==> src/rtl/chunked_serial_adder.sv <==
// -----------------------------------------------------------------------------
// chunked_serial_adder
// Multi-cycle adder: adds two WIDTH-bit operands CHUNK bits per clock with the
// inter-chunk carry held in a register. Valid/ready handshake on both sides.
//
// Optional feature macro: CHUNKED_SERIAL_ADDER_SUB_EN
//   When defined, adds input 'sub'. With sub=1 the block computes a - b
//   (adds ~b with carry-in forced to 1; cin is ignored). Timing is unchanged.
//
// Ports:
//   clk        rising-edge clock
//   rst        synchronous active-high reset
//   in_valid   operands present
//   in_ready   block idle, can accept
//   a, b       operands (WIDTH bits)
//   cin        carry-in
//   sub        subtract select (only with CHUNKED_SERIAL_ADDER_SUB_EN)
//   out_valid  result valid
//   out_ready  consumer accepts result
//   sum        a + b + cin modulo 2^WIDTH
//   cout       unsigned carry-out of bit WIDTH-1
//   ovf        signed (two's-complement) overflow
//   busy       high while chunks are being added
// -----------------------------------------------------------------------------
module chunked_serial_adder #(
    parameter int WIDTH = 24,
    parameter int CHUNK = 2
) (
    input  logic             clk,
    input  logic             rst,
    input  logic             in_valid,
    output logic             in_ready,
    input  logic [WIDTH-1:0] a,
    input  logic [WIDTH-1:0] b,
    input  logic             cin,
`ifdef CHUNKED_SERIAL_ADDER_SUB_EN
    input  logic             sub,
`endif
    output logic             out_valid,
    input  logic             out_ready,
    output logic [WIDTH-1:0] sum,
    output logic             cout,
    output logic             ovf,
    output logic             busy
);

    localparam int NCHUNK = WIDTH / CHUNK;
    localparam int KW     = (NCHUNK > 1) ? $clog2(NCHUNK) : 1;
    localparam logic [KW-1:0] K_LAST = KW'(NCHUNK - 1);

    generate
        if (CHUNK < 1 || (WIDTH % CHUNK) != 0) begin : g_bad_chunk
            $error("chunked_serial_adder: WIDTH must be a multiple of CHUNK");
        end
    endgenerate

    typedef enum logic [1:0] {
        S_IDLE = 2'd0,
        S_RUN  = 2'd1,
        S_DONE = 2'd2
    } state_t;

    state_t             state_q, state_d;
    logic [WIDTH-1:0]   a_q, a_d;
    logic [WIDTH-1:0]   b_q, b_d;
    logic [WIDTH-1:0]   sum_q, sum_d;
    logic [KW-1:0]      k_q, k_d;
    logic               carry_q, carry_d;
    logic               cout_q, cout_d;
    logic               ovf_q, ovf_d;

    logic [WIDTH-1:0]   b_in_s;
    logic               cin_in_s;
    logic [CHUNK-1:0]   a_chunk_s, b_chunk_s;
    logic [CHUNK:0]     chunk_sum_s;
    logic               msb_cin_s;
    logic [WIDTH-1:0]   sum_next_s;

    // Operand conditioning: subtraction is a + ~b + 1.
    always_comb begin
        b_in_s   = b;
        cin_in_s = cin;
`ifdef CHUNKED_SERIAL_ADDER_SUB_EN
        if (sub) begin
            b_in_s   = ~b;
            cin_in_s = 1'b1;
        end else begin
            b_in_s   = b;
            cin_in_s = cin;
        end
`endif
    end

    // Operands are shifted right each RUN cycle, so the current chunk is
    // always the low CHUNK bits; this avoids wide variable-index muxes.
    assign a_chunk_s   = a_q[CHUNK-1:0];
    assign b_chunk_s   = b_q[CHUNK-1:0];
    assign chunk_sum_s = {1'b0, a_chunk_s} + {1'b0, b_chunk_s} + {{CHUNK{1'b0}}, carry_q};
    // Carry into the top bit of this chunk, recovered from its sum bit.
    assign msb_cin_s   = chunk_sum_s[CHUNK-1] ^ a_chunk_s[CHUNK-1] ^ b_chunk_s[CHUNK-1];

    // New chunk enters the sum register from the top; after NCHUNK shifts
    // every chunk sits at its final position.
    generate
        if (CHUNK == WIDTH) begin : g_single
            assign sum_next_s = chunk_sum_s[CHUNK-1:0];
        end else begin : g_multi
            assign sum_next_s = {chunk_sum_s[CHUNK-1:0], sum_q[WIDTH-1:CHUNK]};
        end
    endgenerate

    // State register.
    always_ff @(posedge clk) begin
        if (rst) begin
            state_q <= S_IDLE;
        end else begin
            state_q <= state_d;
        end
    end

    // Next-state logic.
    always_comb begin
        state_d = state_q;
        case (state_q)
            S_IDLE: begin
                if (in_valid) begin
                    state_d = S_RUN;
                end else begin
                    state_d = S_IDLE;
                end
            end
            S_RUN: begin
                if (k_q == K_LAST) begin
                    state_d = S_DONE;
                end else begin
                    state_d = S_RUN;
                end
            end
            S_DONE: begin
                if (out_ready) begin
                    state_d = S_IDLE;
                end else begin
                    state_d = S_DONE;
                end
            end
            default: state_d = S_IDLE;
        endcase
    end

    // Datapath next-state: capture, per-chunk add, final flag capture.
    always_comb begin
        a_d     = a_q;
        b_d     = b_q;
        sum_d   = sum_q;
        k_d     = k_q;
        carry_d = carry_q;
        cout_d  = cout_q;
        ovf_d   = ovf_q;
        case (state_q)
            S_IDLE: begin
                if (in_valid) begin
                    a_d     = a;
                    b_d     = b_in_s;
                    carry_d = cin_in_s;
                    k_d     = '0;
                    sum_d   = '0;
                    cout_d  = 1'b0;
                    ovf_d   = 1'b0;
                end else begin
                    a_d = a_q;
                end
            end
            S_RUN: begin
                a_d     = a_q >> CHUNK;
                b_d     = b_q >> CHUNK;
                carry_d = chunk_sum_s[CHUNK];
                k_d     = k_q + KW'(1);
                sum_d   = sum_next_s;
                if (k_q == K_LAST) begin
                    cout_d = chunk_sum_s[CHUNK];
                    ovf_d  = msb_cin_s ^ chunk_sum_s[CHUNK];
                end else begin
                    cout_d = cout_q;
                end
            end
            S_DONE: begin
                sum_d = sum_q;
            end
            default: begin
                sum_d = sum_q;
            end
        endcase
    end

    // Datapath registers.
    always_ff @(posedge clk) begin
        if (rst) begin
            a_q     <= '0;
            b_q     <= '0;
            sum_q   <= '0;
            k_q     <= '0;
            carry_q <= 1'b0;
            cout_q  <= 1'b0;
            ovf_q   <= 1'b0;
        end else begin
            a_q     <= a_d;
            b_q     <= b_d;
            sum_q   <= sum_d;
            k_q     <= k_d;
            carry_q <= carry_d;
            cout_q  <= cout_d;
            ovf_q   <= ovf_d;
        end
    end

    // Output decode, purely from registered state.
    always_comb begin
        in_ready  = 1'b0;
        busy      = 1'b0;
        out_valid = 1'b0;
        case (state_q)
            S_IDLE:  in_ready  = 1'b1;
            S_RUN:   busy      = 1'b1;
            S_DONE:  out_valid = 1'b1;
            default: in_ready  = 1'b0;
        endcase
    end

    assign sum  = sum_q;
    assign cout = cout_q;
    assign ovf  = ovf_q;

endmodule

==> config.mk <==
export PLATFORM = asap7
export DESIGN_NAME = chunked_serial_adder
export DESIGN_NICKNAME = d
export VERILOG_FILES = /design/src/rtl/chunked_serial_adder.sv
export SDC_FILE = /design/constraint.sdc
export NUM_CORES = 1
export LEC_CHECK = 0
export BUFFER_PORTS_ARGS = -buffer_cell BUFx2_ASAP7_75t_R
export CAP_MARGIN = 30
export CORE_MARGIN = 1.2
export CORE_UTILIZATION = 50
export CORNER = BC
export CTS_BUF_LIST = BUFx16f_ASAP7_75t_R
export DETAILED_ROUTE_END_ITERATION = 10
export PLACE_DENSITY_LB_ADDON = 0.08
export SYNTH_ARGS = -nofsm -noshare
export SYNTH_HDL_FRONTEND = slang
export SYNTH_SLANG_ARGS = --single-unit
export TNS_END_PERCENT = 20
==> constraint.sdc <==
# times in ps, capacitances in fF
create_clock -name clk -period 210 [get_ports clk]
set_input_delay 42 -clock clk [delete_from_list [all_inputs] [get_ports clk]]
set_output_delay 42 -clock clk [all_outputs]
set_load 10 [all_outputs]
==> reports/metrics.cfg, run 1 <==
[drt]
drcViolationCount=0
num_vias=4202
viasPerCell=6.756
wl_m4_um=108
m2_length_um=461
drtIter0Drc=130
ant_nets=0
wl_m3_um=512
wire_per_inst_um=1.809
wl_mm=1.125
first_pass_iters=3

[sta]
tns_ps=0
setup_viol=0
tightest_slew_ps=89.79
final.min_clock_period_ps=202.9
fin_worst_skew_ps=3.234
fin_crit_sh=0.9662
max_freq_mhz=4929
postLayoutSetupSlackWorst_ps=7.100
drv_slew=0
hold_viol=0
relSlewSlack=0.7194
rsz0062_at_grt=false

[floorplanning]
core_um2=112.0
dieHeight_um=13.12
start_util=0.5130
io_pins=82
rows=39
fp.dieW_um=13.12
die-area_um2=172.1

[finish]
fin_nets=594
regArea_um2=23.63
areaGrowthSynthToFinish_pct=18.29
drive_gt1_frac=0.3548
diodes=0
multi_input_area_um2=26.62
fill_cells=634

[logic_synthesis]
synthCells=478
yosysTopAreaCell=DFFHQNx1
synthTopCellsByArea=DFFHQNx1 41%, OA211x2 9.5%, NAND2x1 7.8%, AND3x1 7.5%, AO21x1 7.2%
ys_ff_latch=81
ys_warn_count=1
synth_cell_types=24
syn_nets=533
yosysTopAreaCellShare=0.4111
ys_seq_area_frac=0.4111
syn_area_per_cell_um2=0.1202
netlist_area_um2=57.46

[power]
p_leak_nw=43.88
combPwrFrac=0.131
swShare=0.2409
fin_total_pwr_mw=1.663
ir_worst_vdd_mv=13.68
p_switching_mw=0.4008
powerDensity_mw_per_mm2=24470
p_seq_frac=0.392
power.internal_mw=1.263
clock_power_share=0.477

[run]
cap_viol_max_count=0

[clock_tree]
worstSkewPairLatency_ps=39
clock-sinks=81
cts_buffers=9
clk_path_buf_depth=2
cts.hold.buffers_added=0
htreeDepth=3
cts-root-buf=BUFx16f
clk_pin_slew_ps=9
cts_tree=done

[critical_path]
cp-start-kind=flop
worstSetupPathType=flop to output pin
r2r_start=state_q[1]
reg2reg_to=sum[20]
r2r_cells=5
crit_arrival_ps=161
endpoint=out_valid
required_ps=168
critPathLaunch=state_q[1]
crit_path_max_fanout=17
endpoint_kind=output pin
rrSetupSlack_ps=28

[placed_design]
dpl_worst_slack_ps=32.43
gp_congestion=0.5416
port_buffers=81
place_hpwl_um=740.7

[global_route]
grt_pass1_vias=3989
grt_max_degree=69
grt_usage=0.08070
grt_pass1_wl_mm=1.853
grt_overflow=0

[status]
status=finished clean

[worst_hold_path]
holdCritPathClass=input pin to flop

-- registers in the layout, indices dropped and copies added (netlist names) --
name / flops
sum: 24
carry_q: 1
a_q: 24
state_q: 2
cout: 1
b_q: 24
ovf: 1
k_q: 4
-- per-stage QoR --
| step | area (µm²) | util | instances | hold slack (ps) |
|---|---|---|---|---|
| 4_1_cts | 67.88 | 0.6060 | 621 | 17.56 |
| 2_1_floorplan | 57.46 | - | 478 | 43.50 |
| 3_3_place_gp | 63.63 | 0.5680 | 605 | 45.41 |
| 3_5_place_dp | 63.63 | 0.5680 | 605 | 46.76 |
| 6_report | 67.97 | 0.6068 | 622 | 18.58 |
| 5_1_grt | 67.97 | 0.6068 | 622 | 18.40 |
-- cells in the mapped netlist --
| master | instances |
|---|---|
| OA21x2 | 1 |
| AND3x1 | 49 |
| AOI21x1 | 4 |
| OR4x1 | 1 |
| OAI21x1 | 1 |
| XNOR2x2 | 1 |
| BUFx3 | 2 |
| AND5x1 | 1 |
| INVx2 | 1 |
| BUFx4f | 1 |
| AO32x1 | 28 |
| DFFHQNx1 | 81 |
| OR3x1 | 5 |
| FAx1 | 2 |
| INVx1 | 80 |
| AO21x1 | 47 |
| OA211x2 | 47 |
| BUFx6f | 6 |
| AO221x1 | 1 |
| AND2x2 | 30 |
| AND4x1 | 1 |
| NOR2x1 | 2 |
| BUFx2 | 35 |
| NAND2x1 | 51 |
-- cells by family after synthesis --
group,synth area share
XOR/XNOR,0.002791
AND/OR/NAND/NOR,0.2142
AO/OA/AOI/OAI,0.2383
adder cells (fa/ha/maj),0.007105
flip-flops,0.4111
buffers and inverters,0.1266
-- metal layers --
layer / vias up / GRT usage / share of wire
M7: - / 0 / 0
M6: 0 / 0 / 0
M5: 0 / 0.02594 / 0.037
M4: 52 / 0.04457 / 0.096
M3: 214 / 0.1455 / 0.46
M2: 2211 / 0.1814 / 0.41
M1: 1725 / - / -
-- power by group through the flow --
stage	clock network, mW	logic, mW	registers, mW
floorplan	0	0.184	0.665
finish	0.793	0.218	0.653
CTS	0.800	0.218	0.653
global placement	0	0.216	0.667
detailed placement	0	0.217	0.666
global route	0.815	0.229	0.654
-- layout by cell type, fill, tap and decap left out, types with 7 or more instances in the layout --
| master | n |
|---|---|
| DFFHQNx1 | 80 |
| BUFx2 | 80 |
| INVx1 | 79 |
| NAND2x1 | 50 |
| AND3x1 | 49 |
| AO21x1 | 47 |
| OA211x2 | 47 |
| AND2x2 | 30 |
| AO32x1 | 28 |
| BUFx16f | 12 |
| BUFx3 | 7 |
-- critical path, cell delays in order (launching register included) --
cell and delay [ps]:
DFFHQNx2 53, BUFx6f 23, INVx2 9, AND2x2 16
BUFx4f 18
-- area by class of cell --
cell class / instances / area share
clock buffer: 12 / 0.05663
clock inverter: 4 / 0.004290
inverter: 81 / 0.05255
multi-input combinational: 272 / 0.3917
sequential: 81 / 0.3477
tap: 78 / 0.03346
timing repair buffer: 94 / 0.1137
-- worst min-delay path by stage --
| stage | from | end | slack (ps) | cells after the start |
|---|---|---|---|---|
| 5_1_grt | rst | ovf | 18 | 2 |
| 3_3_place_gp | cout | cout | 45 | 2 |
| 3_5_place_dp | ovf | ovf | 47 | 2 |
| 2_1_floorplan | cout | cout | 44 | 2 |
| 4_1_cts | rst | cout | 18 | 2 |
| 6_report | rst | ovf | 19 | 2 |
-- repair_timing --
item	in CTS	in global routing
setup buffers	0	1
setup endpoints to repair	2	1
resized for setup	4	0
No activity file was read; power rests on OpenSTA's default activity.
==> run 2, diff against run 1 <==
CTS_BUF_LIST = BUFx4_ASAP7_75t_R BUFx8_ASAP7_75t_R   (was BUFx16f_ASAP7_75t_R)
==> reports/metrics.cfg, run 2 (synthesized netlist as in run 1, its figures left out) <==
[sta]
rsz0062_at_grt=false
drv_slew=0  ; unchanged
max_freq_mhz=4947  ; +0.38%
fin_worst_skew_ps=3.383  ; +0.1495 ps
tightest_slew_ps=97.22  ; +7.429 ps
setup_viol=0  ; unchanged
tns_ps=0  ; unchanged
fin_crit_sh=0.9625  ; -0.003675
relSlewSlack=0.6962  ; -0.02322
final.min_clock_period_ps=202.1  ; -0.7717 ps
hold_viol=0  ; unchanged

[placed_design]
port_buffers=81  ; unchanged
gp_congestion=0.5416  ; unchanged
placed_cells=605  ; unchanged
place_hpwl_um=740.7  ; unchanged
placed_area_um2=63.63  ; unchanged

[finish]
fin_nets=598  ; +0.67%
layout_commonest_cell=DFFHQNx1
finalInstanceArea_um2=65.70  ; -3.3%
drive_gt1_frac=0.3595  ; +0.004710
diodes=0  ; unchanged
regArea_um2=23.63  ; unchanged
areaGrowthSynthToFinish_pct=14.34
fin_util=0.5865  ; -0.02030
instances_no_fill=626  ; +0.64%
layout_common_cells=80 x DFFHQNx1, 79 x INVx1, 79 x BUFx2
fill_cells=657  ; +3.6%
multi_input_area_um2=26.62  ; unchanged

[critical_path]
cp-start-kind=flop
crit_path_max_fanout=5  ; -12
cpMostUsedCell=BUFx6f
worstPathCellList=BUFx6f > INVx2 > AND2x2 > BUFx6f
worstSetupPathType=flop to output pin
endpoint_kind=output pin
max_stage_delay_ps=55  ; +2 ps
r2r_cells=5  ; unchanged
crit_arrival_ps=160  ; about the same
reg2reg_to=a_q[8]
required_ps=168  ; about the same
r2r_start=state_q[1]
rrSetupSlack_ps=28  ; about the same
crit_slowest_cell=DFFHQNx2

[floorplanning]
fp.dieW_um=13.12  ; unchanged
core_um2=112.0  ; unchanged
start_util=0.5130  ; unchanged
rows=39  ; unchanged
io_pins=82  ; unchanged
dieHeight_um=13.12  ; unchanged
die-area_um2=172.1  ; unchanged

[worst_hold_path]
holdCritPathClass=input pin to flop
worst_hold_path.num_cells=2  ; unchanged
hold_end=ovf
hold_start=rst

[clock_tree]
clock-sinks=81  ; unchanged
cts-root-buf=BUFx4
cts.hold.buffers_added=0  ; unchanged
worstSkewPairLatency_ps=49  ; +10 ps
clk_path_buf_depth=2  ; unchanged
clk_pin_slew_ps=21  ; +12 ps
cts_tree=done
htreeDepth=3  ; unchanged
cts_buffers=9  ; unchanged

[global_route]
grt_pass1_wl_mm=1.852  ; about the same
grt_pass1_vias=3990  ; +0.025%
grt_max_degree=69  ; unchanged
grt_overflow=0  ; unchanged
grt_usage=0.08010  ; -0.0005925

[drt]
ant_nets=0  ; unchanged
drtIter0Drc=146  ; +12%
drcViolationCount=0  ; unchanged
first_pass_iters=3  ; unchanged
num_vias=4211  ; +0.21%
viasPerCell=6.727  ; -0.43%
wl_mm=1.125  ; unchanged
wire_per_inst_um=1.797  ; -0.64%

[status]
status=finished clean

[run]
cap_viol_max_count=0  ; unchanged

[power]
fin_total_pwr_mw=1.205  ; -28%
powerDensity_mw_per_mm2=18340  ; -25%
ir_worst_vdd_mv=10.31  ; -25%
p_leak_nw=41.40  ; -5.6%

run 2: changes by cell type in the layout (fill, tap and decap cells not counted), sizes merged:
cell	change
INV	+3
BUF	+1
run 2: critical path, delay by kind of cell, from the launching register on:
family | cells | cell delay [ps]
and+or+nand+nor | 1 | 16
buffers and inverters | 3 | 40
DFF | 1 | 55
run 2: how the worst max path moves through the flow:
stage | end | from | slack, ps | cells past startpoint
2_1_floorplan | busy | state_q[0] | 41 | 4
5_1_grt | out_valid | state_q[1] | 1 | 4
6_report | out_valid | state_q[1] | 8 | 4
3_5_place_dp | busy | state_q[1] | 32 | 3
3_3_place_gp | busy | state_q[1] | 33 | 3
4_1_cts | busy | state_q[0] | -4 | 4
run 2: final cells by class:
cell class	count	area share
inverter	81	0.05437
clock buffer	9	0.01398
clock inverter	7	0.008433
multi-input combinational	272	0.4052
tap	78	0.03462
sequential	81	0.3597
timing repair buffer	98	0.1236
run 2: metal layers:
| layer | wire (µm) | part of all wire | vias to the layer above | global-route usage |
|---|---|---|---|---|
| M1 | - | - | 1733 | - |
| M2 | 458 | 0.41 | 2204 | 0.1798 |
| M3 | 517 | 0.46 | 222 | 0.1471 |
| M4 | 104 | 0.092 | 52 | 0.03962 |
| M5 | 44 | 0.039 | 0 | 0.02733 |
| M6 | 0 | 0 | 0 | 0 |
| M7 | 0 | 0 | - | 0 |
run 2: what timing repair did:
| action | CTS | global route |
|---|---|---|
| gates cloned | 0 | 0 |
| resized for setup | 2 | 4 |
| pin swaps | 0 | 1 |
| setup endpoints to repair | 2 | 3 |
| setup buffers | 3 | 2 |
run 2: through the flow:
step           setup WS (ps)  hold WS [ps]
4_1_cts               -4.430         4.576
3_3_place_gp           32.72         45.41
3_5_place_dp           32.43         46.76
6_report               7.871         4.987
2_1_floorplan          41.20         43.50
5_1_grt                1.324         3.147
run 2: power by group:
part | switching [mW] | total (mW) | internal (mW)
sequential | 0.0260 | 0.645 | 0.619
combinational | 0.107 | 0.219 | 0.113
clock | 0.220 | 0.341 | 0.121
